This run uses the IHP SG13G2 PDK with a modified .lib file. The gates' delay, capacitance and power values were changed, so the results differ from those of the original IHP SG13G2. The other PDK files (.lef, .gds, wire RC) are unchanged.

==> src/rtl/jacobi_pivot_search.sv <==
// -----------------------------------------------------------------------------
// jacobi_pivot_search
//
// Purpose:
//   Scans a row-major stream of a 32x32 single-precision matrix and finds the
//   strictly-upper-triangular element with the largest magnitude (the Jacobi
//   rotation pivot). The magnitude compare is an unsigned compare of the
//   IEEE-754 bits [30:0]. This works because, for non-NaN values, that bit
//   pattern is monotonic in |x|. NaN candidates are skipped. +/-Inf is a
//   legal candidate. On a tie, the earliest element in stream order wins.
//
// Ports:
//   clk        in   1   clock
//   reset      in   1   synchronous active-high reset
//   in_valid   in   1   element valid
//   in_ready   out  1   block accepts element (high while scanning)
//   in_data    in   32  IEEE-754 single, element k -> row k[9:5], col k[4:0]
//   out_valid  out  1   pivot result valid (held until out_ready)
//   out_ready  in   1   consumer accepts result
//   out_i      out  5   pivot row index
//   out_j      out  5   pivot column index (always > out_i)
//   out_val    out  32  pivot element exactly as received (sign kept)
//   out_zero   out  1   no off-diagonal upper element had |x| > 0
//
// Optional feature (macro JACOBI_PIVOT_THRESH_EN):
//   thresh     in   31  convergence threshold (magnitude bits)
//   out_conv   out  1   final best magnitude < thresh
// -----------------------------------------------------------------------------
module jacobi_pivot_search (
   input  logic        clk,
   input  logic        reset,
   input  logic        in_valid,
   output logic        in_ready,
   input  logic [31:0] in_data,
`ifdef JACOBI_PIVOT_THRESH_EN
   input  logic [30:0] thresh,
   output logic        out_conv,
`endif
   output logic        out_valid,
   input  logic        out_ready,
   output logic [4:0]  out_i,
   output logic [4:0]  out_j,
   output logic [31:0] out_val,
   output logic        out_zero
);

   typedef enum logic {
      SCAN = 1'b0,
      HOLD = 1'b1
   } state_t;

   localparam logic [9:0]  LAST_IDX  = 10'd1023;
   localparam logic [4:0]  INIT_I    = 5'd0;
   localparam logic [4:0]  INIT_J    = 5'd1;
   localparam logic [30:0] INIT_MAG  = 31'd0;
   localparam logic [31:0] INIT_VAL  = 32'h0000_0000;

   state_t      state_q, state_d;
   logic [9:0]  cnt_q, cnt_d;

   // Running best of the scan in progress.
   logic [30:0] best_mag_q, best_mag_d;
   logic [4:0]  best_i_q, best_i_d;
   logic [4:0]  best_j_q, best_j_d;
   logic [31:0] best_val_q, best_val_d;

   // Published result. It is kept apart from the running best so that the
   // outputs stay frozen across HOLD while the best is re-initialised.
   logic [4:0]  res_i_q, res_i_d;
   logic [4:0]  res_j_q, res_j_d;
   logic [31:0] res_val_q, res_val_d;
   logic        res_zero_q, res_zero_d;
`ifdef JACOBI_PIVOT_THRESH_EN
   logic        res_conv_q, res_conv_d;
`endif

   // Element classification
   logic [4:0]  row;
   logic [4:0]  col;
   logic        accept;
   logic        is_nan;
   logic        is_cand;
   logic        take;
   logic        last;

   // Best including the element currently being accepted.
   logic [30:0] upd_mag;
   logic [4:0]  upd_i;
   logic [4:0]  upd_j;
   logic [31:0] upd_val;

   assign row     = cnt_q[9:5];
   assign col     = cnt_q[4:0];
   assign accept  = in_valid && (state_q == SCAN);
   assign is_nan  = (&in_data[30:23]) && (|in_data[22:0]);
   assign is_cand = (col > row) && !is_nan;
   // A strict compare keeps the earliest element on ties.
   // It also means a -0.0 candidate can never displace the initial zero best.
   assign take    = accept && is_cand && (in_data[30:0] > best_mag_q);
   assign last    = accept && (cnt_q == LAST_IDX);

   assign upd_mag = take ? in_data[30:0] : best_mag_q;
   assign upd_i   = take ? row           : best_i_q;
   assign upd_j   = take ? col           : best_j_q;
   assign upd_val = take ? in_data       : best_val_q;

   // -------------------------------------------------------------------------
   // Next-state and output logic
   // -------------------------------------------------------------------------
   always_comb begin
      state_d    = state_q;
      cnt_d      = cnt_q;
      best_mag_d = best_mag_q;
      best_i_d   = best_i_q;
      best_j_d   = best_j_q;
      best_val_d = best_val_q;
      res_i_d    = res_i_q;
      res_j_d    = res_j_q;
      res_val_d  = res_val_q;
      res_zero_d = res_zero_q;
`ifdef JACOBI_PIVOT_THRESH_EN
      res_conv_d = res_conv_q;
`endif
      in_ready   = 1'b0;
      out_valid  = 1'b0;

      case (state_q)
         SCAN: begin
            in_ready = 1'b1;
            if (accept) begin
               cnt_d      = cnt_q + 10'd1;
               best_mag_d = upd_mag;
               best_i_d   = upd_i;
               best_j_d   = upd_j;
               best_val_d = upd_val;
               if (last) begin
                  state_d    = HOLD;
                  res_i_d    = upd_i;
                  res_j_d    = upd_j;
                  res_val_d  = upd_val;
                  res_zero_d = (upd_mag == INIT_MAG);
`ifdef JACOBI_PIVOT_THRESH_EN
                  res_conv_d = (upd_mag < thresh);
`endif
                  // Arm the running best for the next matrix now.
                  // The HOLD->SCAN transition then needs no extra work.
                  best_mag_d = INIT_MAG;
                  best_i_d   = INIT_I;
                  best_j_d   = INIT_J;
                  best_val_d = INIT_VAL;
               end
            end
         end
         HOLD: begin
            out_valid = 1'b1;
            if (out_ready) begin
               state_d = SCAN;
               cnt_d   = 10'd0;
            end
         end
         default: begin
            state_d = SCAN;
         end
      endcase
   end

   // -------------------------------------------------------------------------
   // State registers
   // -------------------------------------------------------------------------
   always_ff @(posedge clk) begin
      if (reset) begin
         state_q    <= SCAN;
         cnt_q      <= 10'd0;
         best_mag_q <= INIT_MAG;
         best_i_q   <= INIT_I;
         best_j_q   <= INIT_J;
         best_val_q <= INIT_VAL;
         res_i_q    <= INIT_I;
         res_j_q    <= INIT_J;
         res_val_q  <= INIT_VAL;
         res_zero_q <= 1'b1;
`ifdef JACOBI_PIVOT_THRESH_EN
         res_conv_q <= 1'b1;
`endif
      end else begin
         state_q    <= state_d;
         cnt_q      <= cnt_d;
         best_mag_q <= best_mag_d;
         best_i_q   <= best_i_d;
         best_j_q   <= best_j_d;
         best_val_q <= best_val_d;
         res_i_q    <= res_i_d;
         res_j_q    <= res_j_d;
         res_val_q  <= res_val_d;
         res_zero_q <= res_zero_d;
`ifdef JACOBI_PIVOT_THRESH_EN
         res_conv_q <= res_conv_d;
`endif
      end
   end

   assign out_i    = res_i_q;
   assign out_j    = res_j_q;
   assign out_val  = res_val_q;
   assign out_zero = res_zero_q;
`ifdef JACOBI_PIVOT_THRESH_EN
   assign out_conv = res_conv_q;
`endif

endmodule

==> config.mk <==
export PLATFORM = ihp-sg13g2
export DESIGN_NAME = jacobi_pivot_search
export DESIGN_NICKNAME = d
export VERILOG_FILES = /design/src/rtl/jacobi_pivot_search.sv
export SDC_FILE = /design/constraint.sdc
export NUM_CORES = 1
export LEC_CHECK = 0
export BUFFER_PORTS_ARGS = -buffer_cell sg13g2_buf_2
export CAP_MARGIN = 0
export CORE_ASPECT_RATIO = 1.75
export CORE_MARGIN = 18
export CORE_UTILIZATION = 38
export DETAILED_ROUTE_END_ITERATION = 6
export GPL_ROUTABILITY_DRIVEN = 0
export LIB_FILES = /design/modified/sg13g2_stdcell_typ_1p20V_25C.lib
export PLACE_DENSITY_LB_ADDON = 0.12
export SYNTH_ARGS = -nofsm -noshare
export SYNTH_HDL_FRONTEND = slang
export SYNTH_SLANG_ARGS = --single-unit
==> constraint.sdc <==
create_clock -name clk -period 5.6 [get_ports clk]
set_input_delay 0 -clock clk [delete_from_list [all_inputs] [get_ports clk]]
set_output_delay 0 -clock clk [all_outputs]
set_load 0.01 [all_outputs]
==> ihp-sg13g2_excerpts/config.mk <==
# Excerpt of ihp-sg13g2/config.mk
# The design's config.mk overrides what is set with ?=.
export DONT_USE_CELLS += \
sg13g2_lgcp_1 \
sg13g2_sighold \
sg13g2_slgcp_1 \
sg13g2_dfrbp_2
export MIN_ROUTING_LAYER    ?= Metal2
export MAX_ROUTING_LAYER    ?= Metal5
==> ihp-sg13g2_excerpts/tech.lef <==
# Excerpt of ihp-sg13g2/lef/sg13g2_tech.lef
LAYER Metal1
  TYPE ROUTING ;
  DIRECTION HORIZONTAL ;
  PITCH 0.42 ;
  WIDTH 0.16 ;
END Metal1
LAYER Metal2
  TYPE ROUTING ;
  DIRECTION VERTICAL ;
  PITCH 0.48 ;
  WIDTH 0.20 ;
END Metal2
LAYER Metal3
  TYPE ROUTING ;
  DIRECTION HORIZONTAL ;
  PITCH 0.42 ;
  WIDTH 0.20 ;
END Metal3
LAYER Metal4
  TYPE ROUTING ;
  DIRECTION VERTICAL ;
  PITCH 0.48 ;
  WIDTH 0.20 ;
END Metal4
LAYER Metal5
  TYPE ROUTING ;
  DIRECTION HORIZONTAL ;
  PITCH 0.42 ;
  WIDTH 0.20 ;
END Metal5
# Excerpt of ihp-sg13g2/lef/sg13g2_stdcell.lef
SITE CoreSite
  CLASS CORE ;
  SIZE 0.48 BY 3.78 ;
END CoreSite
==> ihp-sg13g2_excerpts/setRC.tcl <==
# Excerpt of ihp-sg13g2/setRC.tcl
# kohm/um and pF/um, for estimates until the routed wires are extracted.
set_layer_rc -layer Metal2 -resistance 2.53519E-03 -capacitance 1.69121E-04
set_layer_rc -layer Metal3 -resistance 1.54329E-03 -capacitance 1.82832E-04
set_layer_rc -layer Metal4 -resistance 6.31424E-04 -capacitance 1.66454E-04
set_layer_rc -layer Metal5 -resistance 6.84051E-04 -capacitance 8.57431E-05
set_wire_rc -signal -resistance 2.07259E-03 -capacitance 1.73072E-04
set_wire_rc -clock -resistance 2.48603E-03 -capacitance 1.44812E-04
==> ihp-sg13g2_excerpts/modified/cells.lib <==
/* modified .lib (not the original values) */
/* An excerpt, not the whole library; the values are the modified ones that the flow read. Cells:
   for some kinds of gate, the type with the most instances after synthesis. Some cells of the worst
   setup path after layout are included. Some of that path's arcs have their delay table, with only
   the index points near the path's slews and loads. Where several tables fit an arc's edges, the
   slowest sets its delay; tables that set no delay on this path are left out. The other tables are
   samples, cut to their first index points. Everything else is left out. */
/* /design/modified/sg13g2_stdcell_typ_1p20V_25C.lib (modified) */
library (sg13g2_stdcell_typ_1p20V_25C) {
  delay_model : table_lookup;
  capacitive_load_unit (1,pf);
  leakage_power_unit : "1pW";
  time_unit : "1ns";
  voltage_unit : "1V";
  nom_voltage : 1.2;
  power_lut_template (POWER_7x7ds1) {
    variable_1 : input_transition_time;
    variable_2 : total_output_net_capacitance;
  }
  lu_table_template (TIMING_DELAY_7x7ds1) {
    variable_1 : input_net_transition;
    variable_2 : total_output_net_capacitance;
  }
  power_lut_template (passive_POWER_7x1ds1) {
    variable_1 : input_transition_time;
  }
  cell (sg13g2_a221oi_1) {
    area : 14.5152;
    pin (Y) {
      direction : "output";
      function : "!((A1*A2)+(B1*B2)+C1)";
      max_capacitance : 0.3;
      timing () {
        related_pin : "A2";
        timing_sense : negative_unate;
        timing_type : combinational;
        when : "(A1 * B1 * !B2 * !C1)";
        cell_rise (TIMING_DELAY_7x7ds1) {
          index_1 ("0.0186, 0.0966");
          index_2 ("0.0648, 0.108");
          values ( \
            "0.716251, 1.11432", \
            "0.750138, 1.1484" \
          );
        }
      }
    }
    pin (A1) {
      direction : "input";
      capacitance : 0.00284789;
    }
    pin (A2) {
      direction : "input";
      capacitance : 0.00288237;
    }
    pin (B1) {
      direction : "input";
      capacitance : 0.00280755;
    }
    pin (B2) {
      direction : "input";
      capacitance : 0.00289977;
    }
    pin (C1) {
      direction : "input";
      capacitance : 0.00274166;
    }
  }
  cell (sg13g2_a22oi_1) {
    area : 10.8486;
    cell_leakage_power : 91.6509;
    pin (Y) {
      direction : "output";
      function : "!((A1*A2)+(B1*B2))";
      max_capacitance : 0.3;
    }
    pin (A1) {
      direction : "input";
      capacitance : 0.00297947;
    }
    pin (A2) {
      direction : "input";
      capacitance : 0.00297186;
    }
    pin (B1) {
      direction : "input";
      capacitance : 0.00291636;
    }
    pin (B2) {
      direction : "input";
      capacitance : 0.00289477;
    }
  }
  cell (sg13g2_and2_1) {
    area : 9.072;
    cell_leakage_power : 110.088;
    pin (X) {
      direction : "output";
      function : "(A*B)";
      max_capacitance : 0.3;
      internal_power () {
        related_pin : "B";
        rise_power (POWER_7x7ds1) {
          index_1 ("0.0186, 0.0966");
          index_2 ("0.001, 0.0234");
          values ( \
            "0.00532401, 0.00559822", \
            "0.00515604, 0.00540151" \
          );
        }
      }
    }
    pin (A) {
      direction : "input";
      capacitance : 0.00279682;
    }
    pin (B) {
      direction : "input";
      capacitance : 0.00278973;
    }
  }
  cell (sg13g2_and4_1) {
    area : 14.5152;
    pin (X) {
      direction : "output";
      function : "(A*B*C*D)";
      max_capacitance : 0.3;
      timing () {
        related_pin : "B";
        timing_sense : positive_unate;
        timing_type : combinational;
        cell_rise (TIMING_DELAY_7x7ds1) {
          index_1 ("0.174, 0.3294, 0.6408, 1.263");
          index_2 ("0.001, 0.0234");
          values ( \
            "0.205838, 0.302693", \
            "0.247479, 0.347698", \
            "0.308747, 0.415758", \
            "0.39401, 0.517159" \
          );
        }
      }
    }
    pin (A) {
      direction : "input";
      capacitance : 0.00260675;
    }
    pin (B) {
      direction : "input";
      capacitance : 0.00274537;
    }
    pin (C) {
      direction : "input";
      capacitance : 0.00274031;
    }
    pin (D) {
      direction : "input";
      capacitance : 0.00274907;
    }
  }
  cell (sg13g2_buf_1) {
    area : 7.2576;
    cell_leakage_power : 75.0156;
    pin (X) {
      direction : "output";
      function : "A";
      max_capacitance : 0.3;
      timing () {
        related_pin : "A";
        timing_sense : positive_unate;
        timing_type : combinational;
        cell_rise (TIMING_DELAY_7x7ds1) {
          index_1 ("0.3294, 0.6408, 1.263");
          index_2 ("0.039, 0.0648, 0.108");
          values ( \
            "0.334813, 0.432204, 0.595447", \
            "0.397279, 0.494546, 0.657183", \
            "0.487156, 0.583647, 0.746504" \
          );
        }
      }
    }
    pin (A) {
      direction : "input";
      capacitance : 0.00312348;
    }
  }
  cell (sg13g2_dfrbpq_1) {
    area : 48.9888;
    cell_leakage_power : 444.149;
    pin (Q) {
      direction : "output";
      function : "IQ";
      max_capacitance : 0.3;
      timing () {
        related_pin : "CLK";
        timing_sense : non_unate;
        timing_type : rising_edge;
        cell_fall (TIMING_DELAY_7x7ds1) {
          index_1 ("0.0186, 0.0966");
          index_2 ("0.001, 0.0234");
          values ( \
            "0.151199, 0.204936", \
            "0.188056, 0.241916" \
          );
        }
      }
    }
    pin (CLK) {
      direction : "input";
      capacitance : 0.00326822;
      internal_power () {
        rise_power (passive_POWER_7x1ds1) {
          index_1 ("0.0186, 0.0966");
          values ( \
            "0.00983165, 0.00948784" \
          );
        }
      }
    }
    pin (D) {
      direction : "input";
      capacitance : 0.00167515;
    }
    pin (RESET_B) {
      direction : "input";
      capacitance : 0.00600226;
    }
    ff (IQ,IQN) {
      clear : "RESET_B'";
      clocked_on : "CLK";
      next_state : "D";
    }
  }
  cell (sg13g2_inv_1) {
    area : 5.4432;
    cell_leakage_power : 54.8128;
    pin (Y) {
      direction : "output";
      function : "!(A)";
      max_capacitance : 0.3;
      timing () {
        related_pin : "A";
        timing_sense : negative_unate;
        timing_type : combinational;
        cell_rise (TIMING_DELAY_7x7ds1) {
          index_1 ("0.0186, 0.0966");
          index_2 ("0.001, 0.0234, 0.039");
          values ( \
            "0.0207703, 0.0857459, 0.129418", \
            "0.0402317, 0.128653, 0.174065" \
          );
        }
      }
    }
    pin (A) {
      direction : "input";
      capacitance : 0.00286745;
    }
  }
  cell (sg13g2_mux2_1) {
    area : 18.144;
    cell_leakage_power : 192.144;
    pin (X) {
      direction : "output";
      function : "(!S*A0)+(S*A1)";
      max_capacitance : 0.3;
      timing () {
        related_pin : "S";
        timing_sense : negative_unate;
        timing_type : combinational;
        when : "(A0 * !A1)";
        cell_fall (TIMING_DELAY_7x7ds1) {
          index_1 ("0.174, 0.3294, 0.6408");
          index_2 ("0.001, 0.0234");
          values ( \
            "0.338216, 0.453518", \
            "0.391619, 0.507085", \
            "0.46973, 0.585238" \
          );
        }
      }
      internal_power () {
        related_pin : "S";
        rise_power (POWER_7x7ds1) {
          index_1 ("0.0186, 0.0966, 0.174");
          index_2 ("0.001, 0.0234, 0.039");
          values ( \
            "0.00816909, 0.00851163, 0.00853638", \
            "0.00808689, 0.00841206, 0.00846462", \
            "0.00805881, 0.00832026, 0.0083757" \
          );
        }
      }
    }
    pin (A0) {
      direction : "input";
      capacitance : 0.00383716;
    }
    pin (A1) {
      direction : "input";
      capacitance : 0.00398076;
    }
    pin (S) {
      direction : "input";
      capacitance : 0.00696943;
    }
  }
  cell (sg13g2_nand2b_1) {
    area : 9.072;
    cell_leakage_power : 96.4635;
    pin (Y) {
      direction : "output";
      function : "!(!A_N*B)";
      max_capacitance : 0.3;
      timing () {
        related_pin : "A_N";
        timing_sense : positive_unate;
        timing_type : combinational;
        cell_rise (TIMING_DELAY_7x7ds1) {
          index_1 ("0.0186, 0.0966");
          index_2 ("0.001, 0.0234");
          values ( \
            "0.0838647, 0.189276", \
            "0.13756, 0.243891" \
          );
        }
      }
    }
    pin (A_N) {
      direction : "input";
      capacitance : 0.00316147;
    }
    pin (B) {
      direction : "input";
      capacitance : 0.00426577;
    }
  }
  cell (sg13g2_nor2b_1) {
    area : 9.072;
    cell_leakage_power : 79.4574;
    pin (Y) {
      direction : "output";
      function : "!(A+!B_N)";
      max_capacitance : 0.3;
    }
    pin (A) {
      direction : "input";
      capacitance : 0.00301118;
    }
    pin (B_N) {
      direction : "input";
      capacitance : 0.00233391;
    }
  }
  cell (sg13g2_nor4_2) {
    area : 21.7728;
    pin (Y) {
      direction : "output";
      function : "!(A+B+C+D)";
      max_capacitance : 0.6;
      timing () {
        related_pin : "A";
        timing_sense : negative_unate;
        timing_type : combinational;
        cell_rise (TIMING_DELAY_7x7ds1) {
          index_1 ("0.0966, 0.174");
          index_2 ("0.001, 0.0468");
          values ( \
            "0.241888, 0.729452", \
            "0.271366, 0.764028" \
          );
        }
      }
    }
    pin (A) {
      direction : "input";
      capacitance : 0.00593165;
    }
    pin (B) {
      direction : "input";
      capacitance : 0.00588867;
    }
    pin (C) {
      direction : "input";
      capacitance : 0.00584222;
    }
    pin (D) {
      direction : "input";
      capacitance : 0.00569999;
    }
  }
  cell (sg13g2_o21ai_1) {
    area : 9.072;
    cell_leakage_power : 72.1848;
    pin (Y) {
      direction : "output";
      function : "!((A1+A2)*B1)";
      max_capacitance : 0.3;
      timing () {
        related_pin : "B1";
        timing_sense : negative_unate;
        timing_type : combinational;
        when : "(!A1 * A2)";
        cell_fall (TIMING_DELAY_7x7ds1) {
          index_1 ("0.0186, 0.0966");
          index_2 ("0.001, 0.0234, 0.039");
          values ( \
            "0.0360284, 0.147997, 0.223828", \
            "0.0605561, 0.194588, 0.27156" \
          );
        }
      }
    }
    pin (A1) {
      direction : "input";
      capacitance : 0.00364127;
    }
    pin (A2) {
      direction : "input";
      capacitance : 0.00360785;
    }
    pin (B1) {
      direction : "input";
      capacitance : 0.0034664;
    }
  }
  cell (sg13g2_or3_1) {
    area : 12.7008;
    pin (X) {
      direction : "output";
      function : "(A+B+C)";
      max_capacitance : 0.3;
      timing () {
        related_pin : "C";
        timing_sense : positive_unate;
        timing_type : combinational;
        cell_fall (TIMING_DELAY_7x7ds1) {
          index_1 ("0.0186, 0.0966");
          index_2 ("0.001, 0.0234, 0.039");
          values ( \
            "0.147558, 0.245442, 0.295756", \
            "0.18511, 0.283846, 0.333763" \
          );
        }
      }
    }
    pin (A) {
      direction : "input";
      capacitance : 0.00345033;
    }
    pin (B) {
      direction : "input";
      capacitance : 0.00336175;
    }
    pin (C) {
      direction : "input";
      capacitance : 0.0031961;
    }
  }
  cell (sg13g2_or4_1) {
    area : 14.5152;
    cell_leakage_power : 81.9119;
    pin (X) {
      direction : "output";
      function : "(A+B+C+D)";
      max_capacitance : 0.3;
    }
    pin (A) {
      direction : "input";
      capacitance : 0.00344184;
    }
    pin (B) {
      direction : "input";
      capacitance : 0.00332121;
    }
    pin (C) {
      direction : "input";
      capacitance : 0.00327764;
    }
    pin (D) {
      direction : "input";
      capacitance : 0.00316845;
    }
  }
  cell (sg13g2_tiehi) {
    area : 7.2576;
    cell_leakage_power : 49.3562;
    pin (L_HI) {
      direction : "output";
      function : "1";
    }
  }
  cell (sg13g2_xor2_1) {
    area : 14.5152;
    cell_leakage_power : 90.5603;
    pin (X) {
      direction : "output";
      function : "(A^B)";
      max_capacitance : 0.3;
      timing () {
        related_pin : "A";
        timing_sense : positive_unate;
        timing_type : combinational;
        when : "!B";
        cell_fall (TIMING_DELAY_7x7ds1) {
          index_1 ("0.0186, 0.0966");
          index_2 ("0.001, 0.0234, 0.039");
          values ( \
            "0.14814, 0.252131, 0.311981", \
            "0.197024, 0.302728, 0.362875" \
          );
        }
      }
    }
    pin (A) {
      direction : "input";
      capacitance : 0.00614744;
    }
    pin (B) {
      direction : "input";
      capacitance : 0.0054951;
    }
  }
}
The following results are with the modified .lib, not the original.
* Use of the excerpt's cells after synthesis
Cells by type:
- dfrbpq_1 | number 127, total area 6221.6 µm²
- mux2_1 | number 78, total area 1415.2 µm²
- and2_1 | number 75, total area 680.4 µm²
- nor2b_1 | number 57, total area 517.1 µm²
- inv_1 | number 48, total area 261.3 µm²
- a22oi_1 | number 35, total area 379.7 µm²
- nand2b_1 | number 35, total area 317.5 µm²
- xor2_1 | number 19, total area 275.8 µm²
- o21ai_1 | number 17, total area 154.2 µm²
- buf_1 | number 12, total area 87.1 µm²
- a221oi_1 | number 7, total area 101.6 µm²
- nor4_2 | number 3, total area 65.3 µm²
- and4_1 | number 3, total area 43.5 µm²
- or4_1 | number 2, total area 29.0 µm²
- or3_1 | number 1, total area 12.7 µm²
- tiehi | number 1, total area 7.3 µm²
- other types (20) | number 126, total area 1683.8 µm²
- all cells | number 646, total area 12253.1 µm²

* Slew, load and delay along the final worst setup path
With extracted wires. A load is pins plus wire; the timer also models wire resistance, so a delay can differ from the table's value at that load.
Start of the path: path type register to register, launch clock arrival 0.6145 ns
Arcs:
- dfrbpq_1 | pins CLK -> Q, transitions rise -> fall, wire delay to the input 0.0000 ns, slew at the input 0.0373 ns, fanout 5, output load 0.0227 pF, cell delay 0.2120 ns, output arrival 0.8266 ns
- xor2_1 | pins A -> X, transitions fall -> fall, wire delay to the input 0.0001 ns, slew at the input 0.0751 ns, fanout 1, output load 0.0070 pF, cell delay 0.2117 ns, output arrival 1.0384 ns
- nor4_2 | pins A -> Y, transitions fall -> rise, wire delay to the input 0.0000 ns, slew at the input 0.1185 ns, fanout 3, output load 0.0179 pF, cell delay 0.4304 ns, output arrival 1.4688 ns
- and4_1 | pins B -> X, transitions rise -> rise, wire delay to the input 0.0004 ns, slew at the input 0.3680 ns, fanout 3, output load 0.0119 pF, cell delay 0.3041 ns, output arrival 1.7733 ns
- o21ai_1 | pins B1 -> Y, transitions rise -> fall, wire delay to the input 0.0000 ns, slew at the input 0.0873 ns, fanout 1, output load 0.0048 pF, cell delay 0.0797 ns, output arrival 1.8530 ns
- or3_1 | pins C -> X, transitions fall -> fall, wire delay to the input 0.0000 ns, slew at the input 0.0886 ns, fanout 1, output load 0.0048 pF, cell delay 0.1982 ns, output arrival 2.0512 ns
- a221oi_1 | pins A2 -> Y, transitions fall -> rise, wire delay to the input 0.0000 ns, slew at the input 0.0513 ns, fanout 8, output load 0.0693 pF, cell delay 0.7714 ns, output arrival 2.8227 ns
- buf_1 | pins A -> X, transitions rise -> rise, wire delay to the input 0.0003 ns, slew at the input 0.9458 ns, fanout 8, output load 0.0616 pF, cell delay 0.5257 ns, output arrival 3.3487 ns
- buf_1 | pins A -> X, transitions rise -> rise, wire delay to the input 0.0005 ns, slew at the input 0.3503 ns, fanout 8, output load 0.0721 pF, cell delay 0.4626 ns, output arrival 3.8118 ns
- mux2_1 | pins S -> X, transitions rise -> fall, wire delay to the input 0.0020 ns, slew at the input 0.4045 ns, fanout 1, output load 0.0058 pF, cell delay 0.4349 ns, output arrival 4.2487 ns
At the end point: arrival time 4.2487 ns, required time 6.0760 ns, setup slack 1.8272 ns

The following results are with the modified .lib, not the original.
==> results by group <==
Status
  • Status: complete, but fails checks
  • Failing checks: max-fanout violations

Routing
  • DRC violations left: 0
  • Routed WL: 23400 um
  • DR vias/cell: 5.40
  • Initial drt markers: 182
  • Post-route ant nets: 0
  • TritonRoute pass-1 iters: 4
  • Via count: 5108
  • WL/cell: 24.7 um

Timing
  • Hold Vio Cnt, Final: 0
  • Tcrit/Tclk final: 67.4%
  • Slew @ Worst Pin: 0.946 ns
  • Slew HR: 62.3%
  • Setup violators final: 0
  • Final min period: 3.77 ns
  • Worst Skew: 0.0166 ns
  • FMAX: 265 MHz
  • Final Slew Violations: 0
  • Hold slack: 0.0359 ns
  • RSZ-0062 raised after global routing: no
  • Max-fanout violation count: 1
  • Final setup TNS: 0 ns

Pwr
  • Max IR drop VDD: 3.87 mV
  • Power per cell area: 163 nW/um^2
  • Tot Pwr: 2530 uW
  • Leak pwr: 0.920 uW

Layout
  • Post-route cell area: 15500 um^2
  • # diodes: 0
  • Layout cell share with drive strength beyond 1: 15.0%
  • Fin nets: 983
  • Final Non-Filler Cells: 946
  • Area Growth Syn to Fin: 26.8%
  • Most frequent cells in the layout: 127 x dfrbpq_1, 127 x tiehi, 81 x buf_2

Die
  • Initial Util: 38.6%
  • DIE AREA: 47000 um^2
  • Tap cells: 0
  • Core footprint: 31700 um^2
  • I/O pins: 81
  • Rows: 62
  • Die X-Extent: 172 um
  • Die Y-Extent: 274 um

Job
  • Max-Cap Viols: 0

GRT
  • First-pass GRT wire length: 36700 um
  • Initial antenna violation count: 0
  • Largest net degree at the start of global routing: 17
  • GR Overflow Total: 0
  • Vias in the first global route: 5581
  • Gr usage total: 6.95%

Placed design
  • PortBufs: 80
  • Placed cell area: 13500 um^2
  • Final HPWL from detailed placement: 18000 um
  • Inst Count DP: 861

Logic synthesis
  • Area contributors post-synth: dfrbpq_1 51%, mux2_1 12%, and2_1 5.6%
  • Cell Area, Synth: 12300 um^2
  • Post-synth top area cell: dfrbpq_1
  • Cell variety after synth: 36
  • Seq/Total Area, Yosys: 50.8%
  • Synth Area per Inst: 19.0 um^2
  • Yosys reg bits: 127
  • Synth top area share: 50.8%
  • Post-Synthesis Cells: 646
  • Yosys warns: 1

Clock tree
  • # clock sinks: 127
  • Post-cts sizing count: 0
  • Post-CTS Setup Bufs: 0
  • Post-CTS Hold Fix Bufs: 34
  • TritonCTS Buffers: 49
  • Root Buffer: buf_8
  • CTS clk-pin slew, worst paths: 0.04 ns
  • CTS tree: done
  • H-tree depth: 5
  • Worst-skew pair later-pin latency: 0.61 ns
  • CTS max path bufs: 3

Critical path
  • CP max FO: 8
  • Crit path DAT: 4.25 ns
  • CP Launch Type: register
  • Worst Path Required: 6.08 ns
  • WS Path Type: register to register
  • CP Capture Type: register

Hold path
  • Hold/Removal Path Class: input port to register
final timing paths:
kind                                     start             end  slack, ns  cells past startpoint
worst max-delay path            best_mag_q[25]     best_j_q[1]       1.83                      9
worst min register to register  best_val_q[31]     out_val[31]       0.30                      2
worst min-delay path               in_data[19]  best_val_q[19]       0.04                      3
worst max register to register  best_mag_q[25]     best_j_q[1]       1.83                      9
worst max-delay path, stage by stage (launching register included):
cell and delay (ns):
dfrbpq_1 0.21, xor2_1 0.21, nor4_2 0.43, and4_1 0.30, o21ai_1 0.08, or3_1 0.20, a221oi_1 0.77, buf_1 0.53
buf_1 0.46, mux2_1 0.43
synthesized netlist by cell type, drive strengths merged:
cell type and n:
dfrbpq 127, mux2 82, and2 76, nor2b 57, inv 48, a22oi 35, nand2b 35, buf 32
nor2 23, nor4 20, xor2 19, o21ai 17, nand2 15, a21oi 12, nand4 10, nor3 10
a221oi 7, nand3 4, and4 3, xnor2 3, a21o 2, and3 2, or2 2, or4 2
nand3b 1, or3 1, tiehi 1
per-layer routing:
metal	part of all wire [%]	wire (um)	vias up	track usage, %
Metal1	-	-	2786	-
Metal2	58	13600	2236	18.7
Metal3	40	9230	86	9.98
Metal4	2.5	583	0	0.00955
Metal5	0	0	-	0
state kept, by name, indices dropped and copies added (netlist names):
name	cells
best_j_q	5
best_i_q	5
out_zero	1
best_val_q	32
out_val	32
state_q	1
out_i	5
best_mag_q	31
cnt_q	10
out_j	5
layout make-up:
cell class,count,area [um^2]
Multi-Input combinational cell,438,5030
Tie cell,127,922
Fill cell,1845,16200
Inverter,48,261
Clock buffer,50,1510
Sequential cell,127,6220
Timing Repair Buffer,156,1590
power breakdown:
part	internal, uW	switching [uW]	total, uW
registers	1120	13.9	1130
logic	65.2	81.9	147
clock network	836	415	1250
through the flow:
| stage | setup slack, ns | utilization [%] |
|---|---|---|
| 2_1_floorplan | 3.27 | - |
| 3_3_place_gp | 1.87 | 42.4 |
| 3_5_place_dp | 1.79 | 42.4 |
| 4_1_cts | 1.76 | 48.9 |
| 5_1_grt | 1.43 | 49.0 |
| 6_report | 1.83 | 49.0 |
cells by family (layout without fill, tap and decap cells):
family	count (synthesis)	count (layout)	share of synthesized area, %
other cells	1	127	0.0592
xor+xnor	22	22	2.61
flops	127	127	50.8
mux	82	82	12.2
buf+inv	80	254	8.13
compound gates	73	73	6.28
simple gates	261	261	19.9
(Power assumes the default switching activity.)
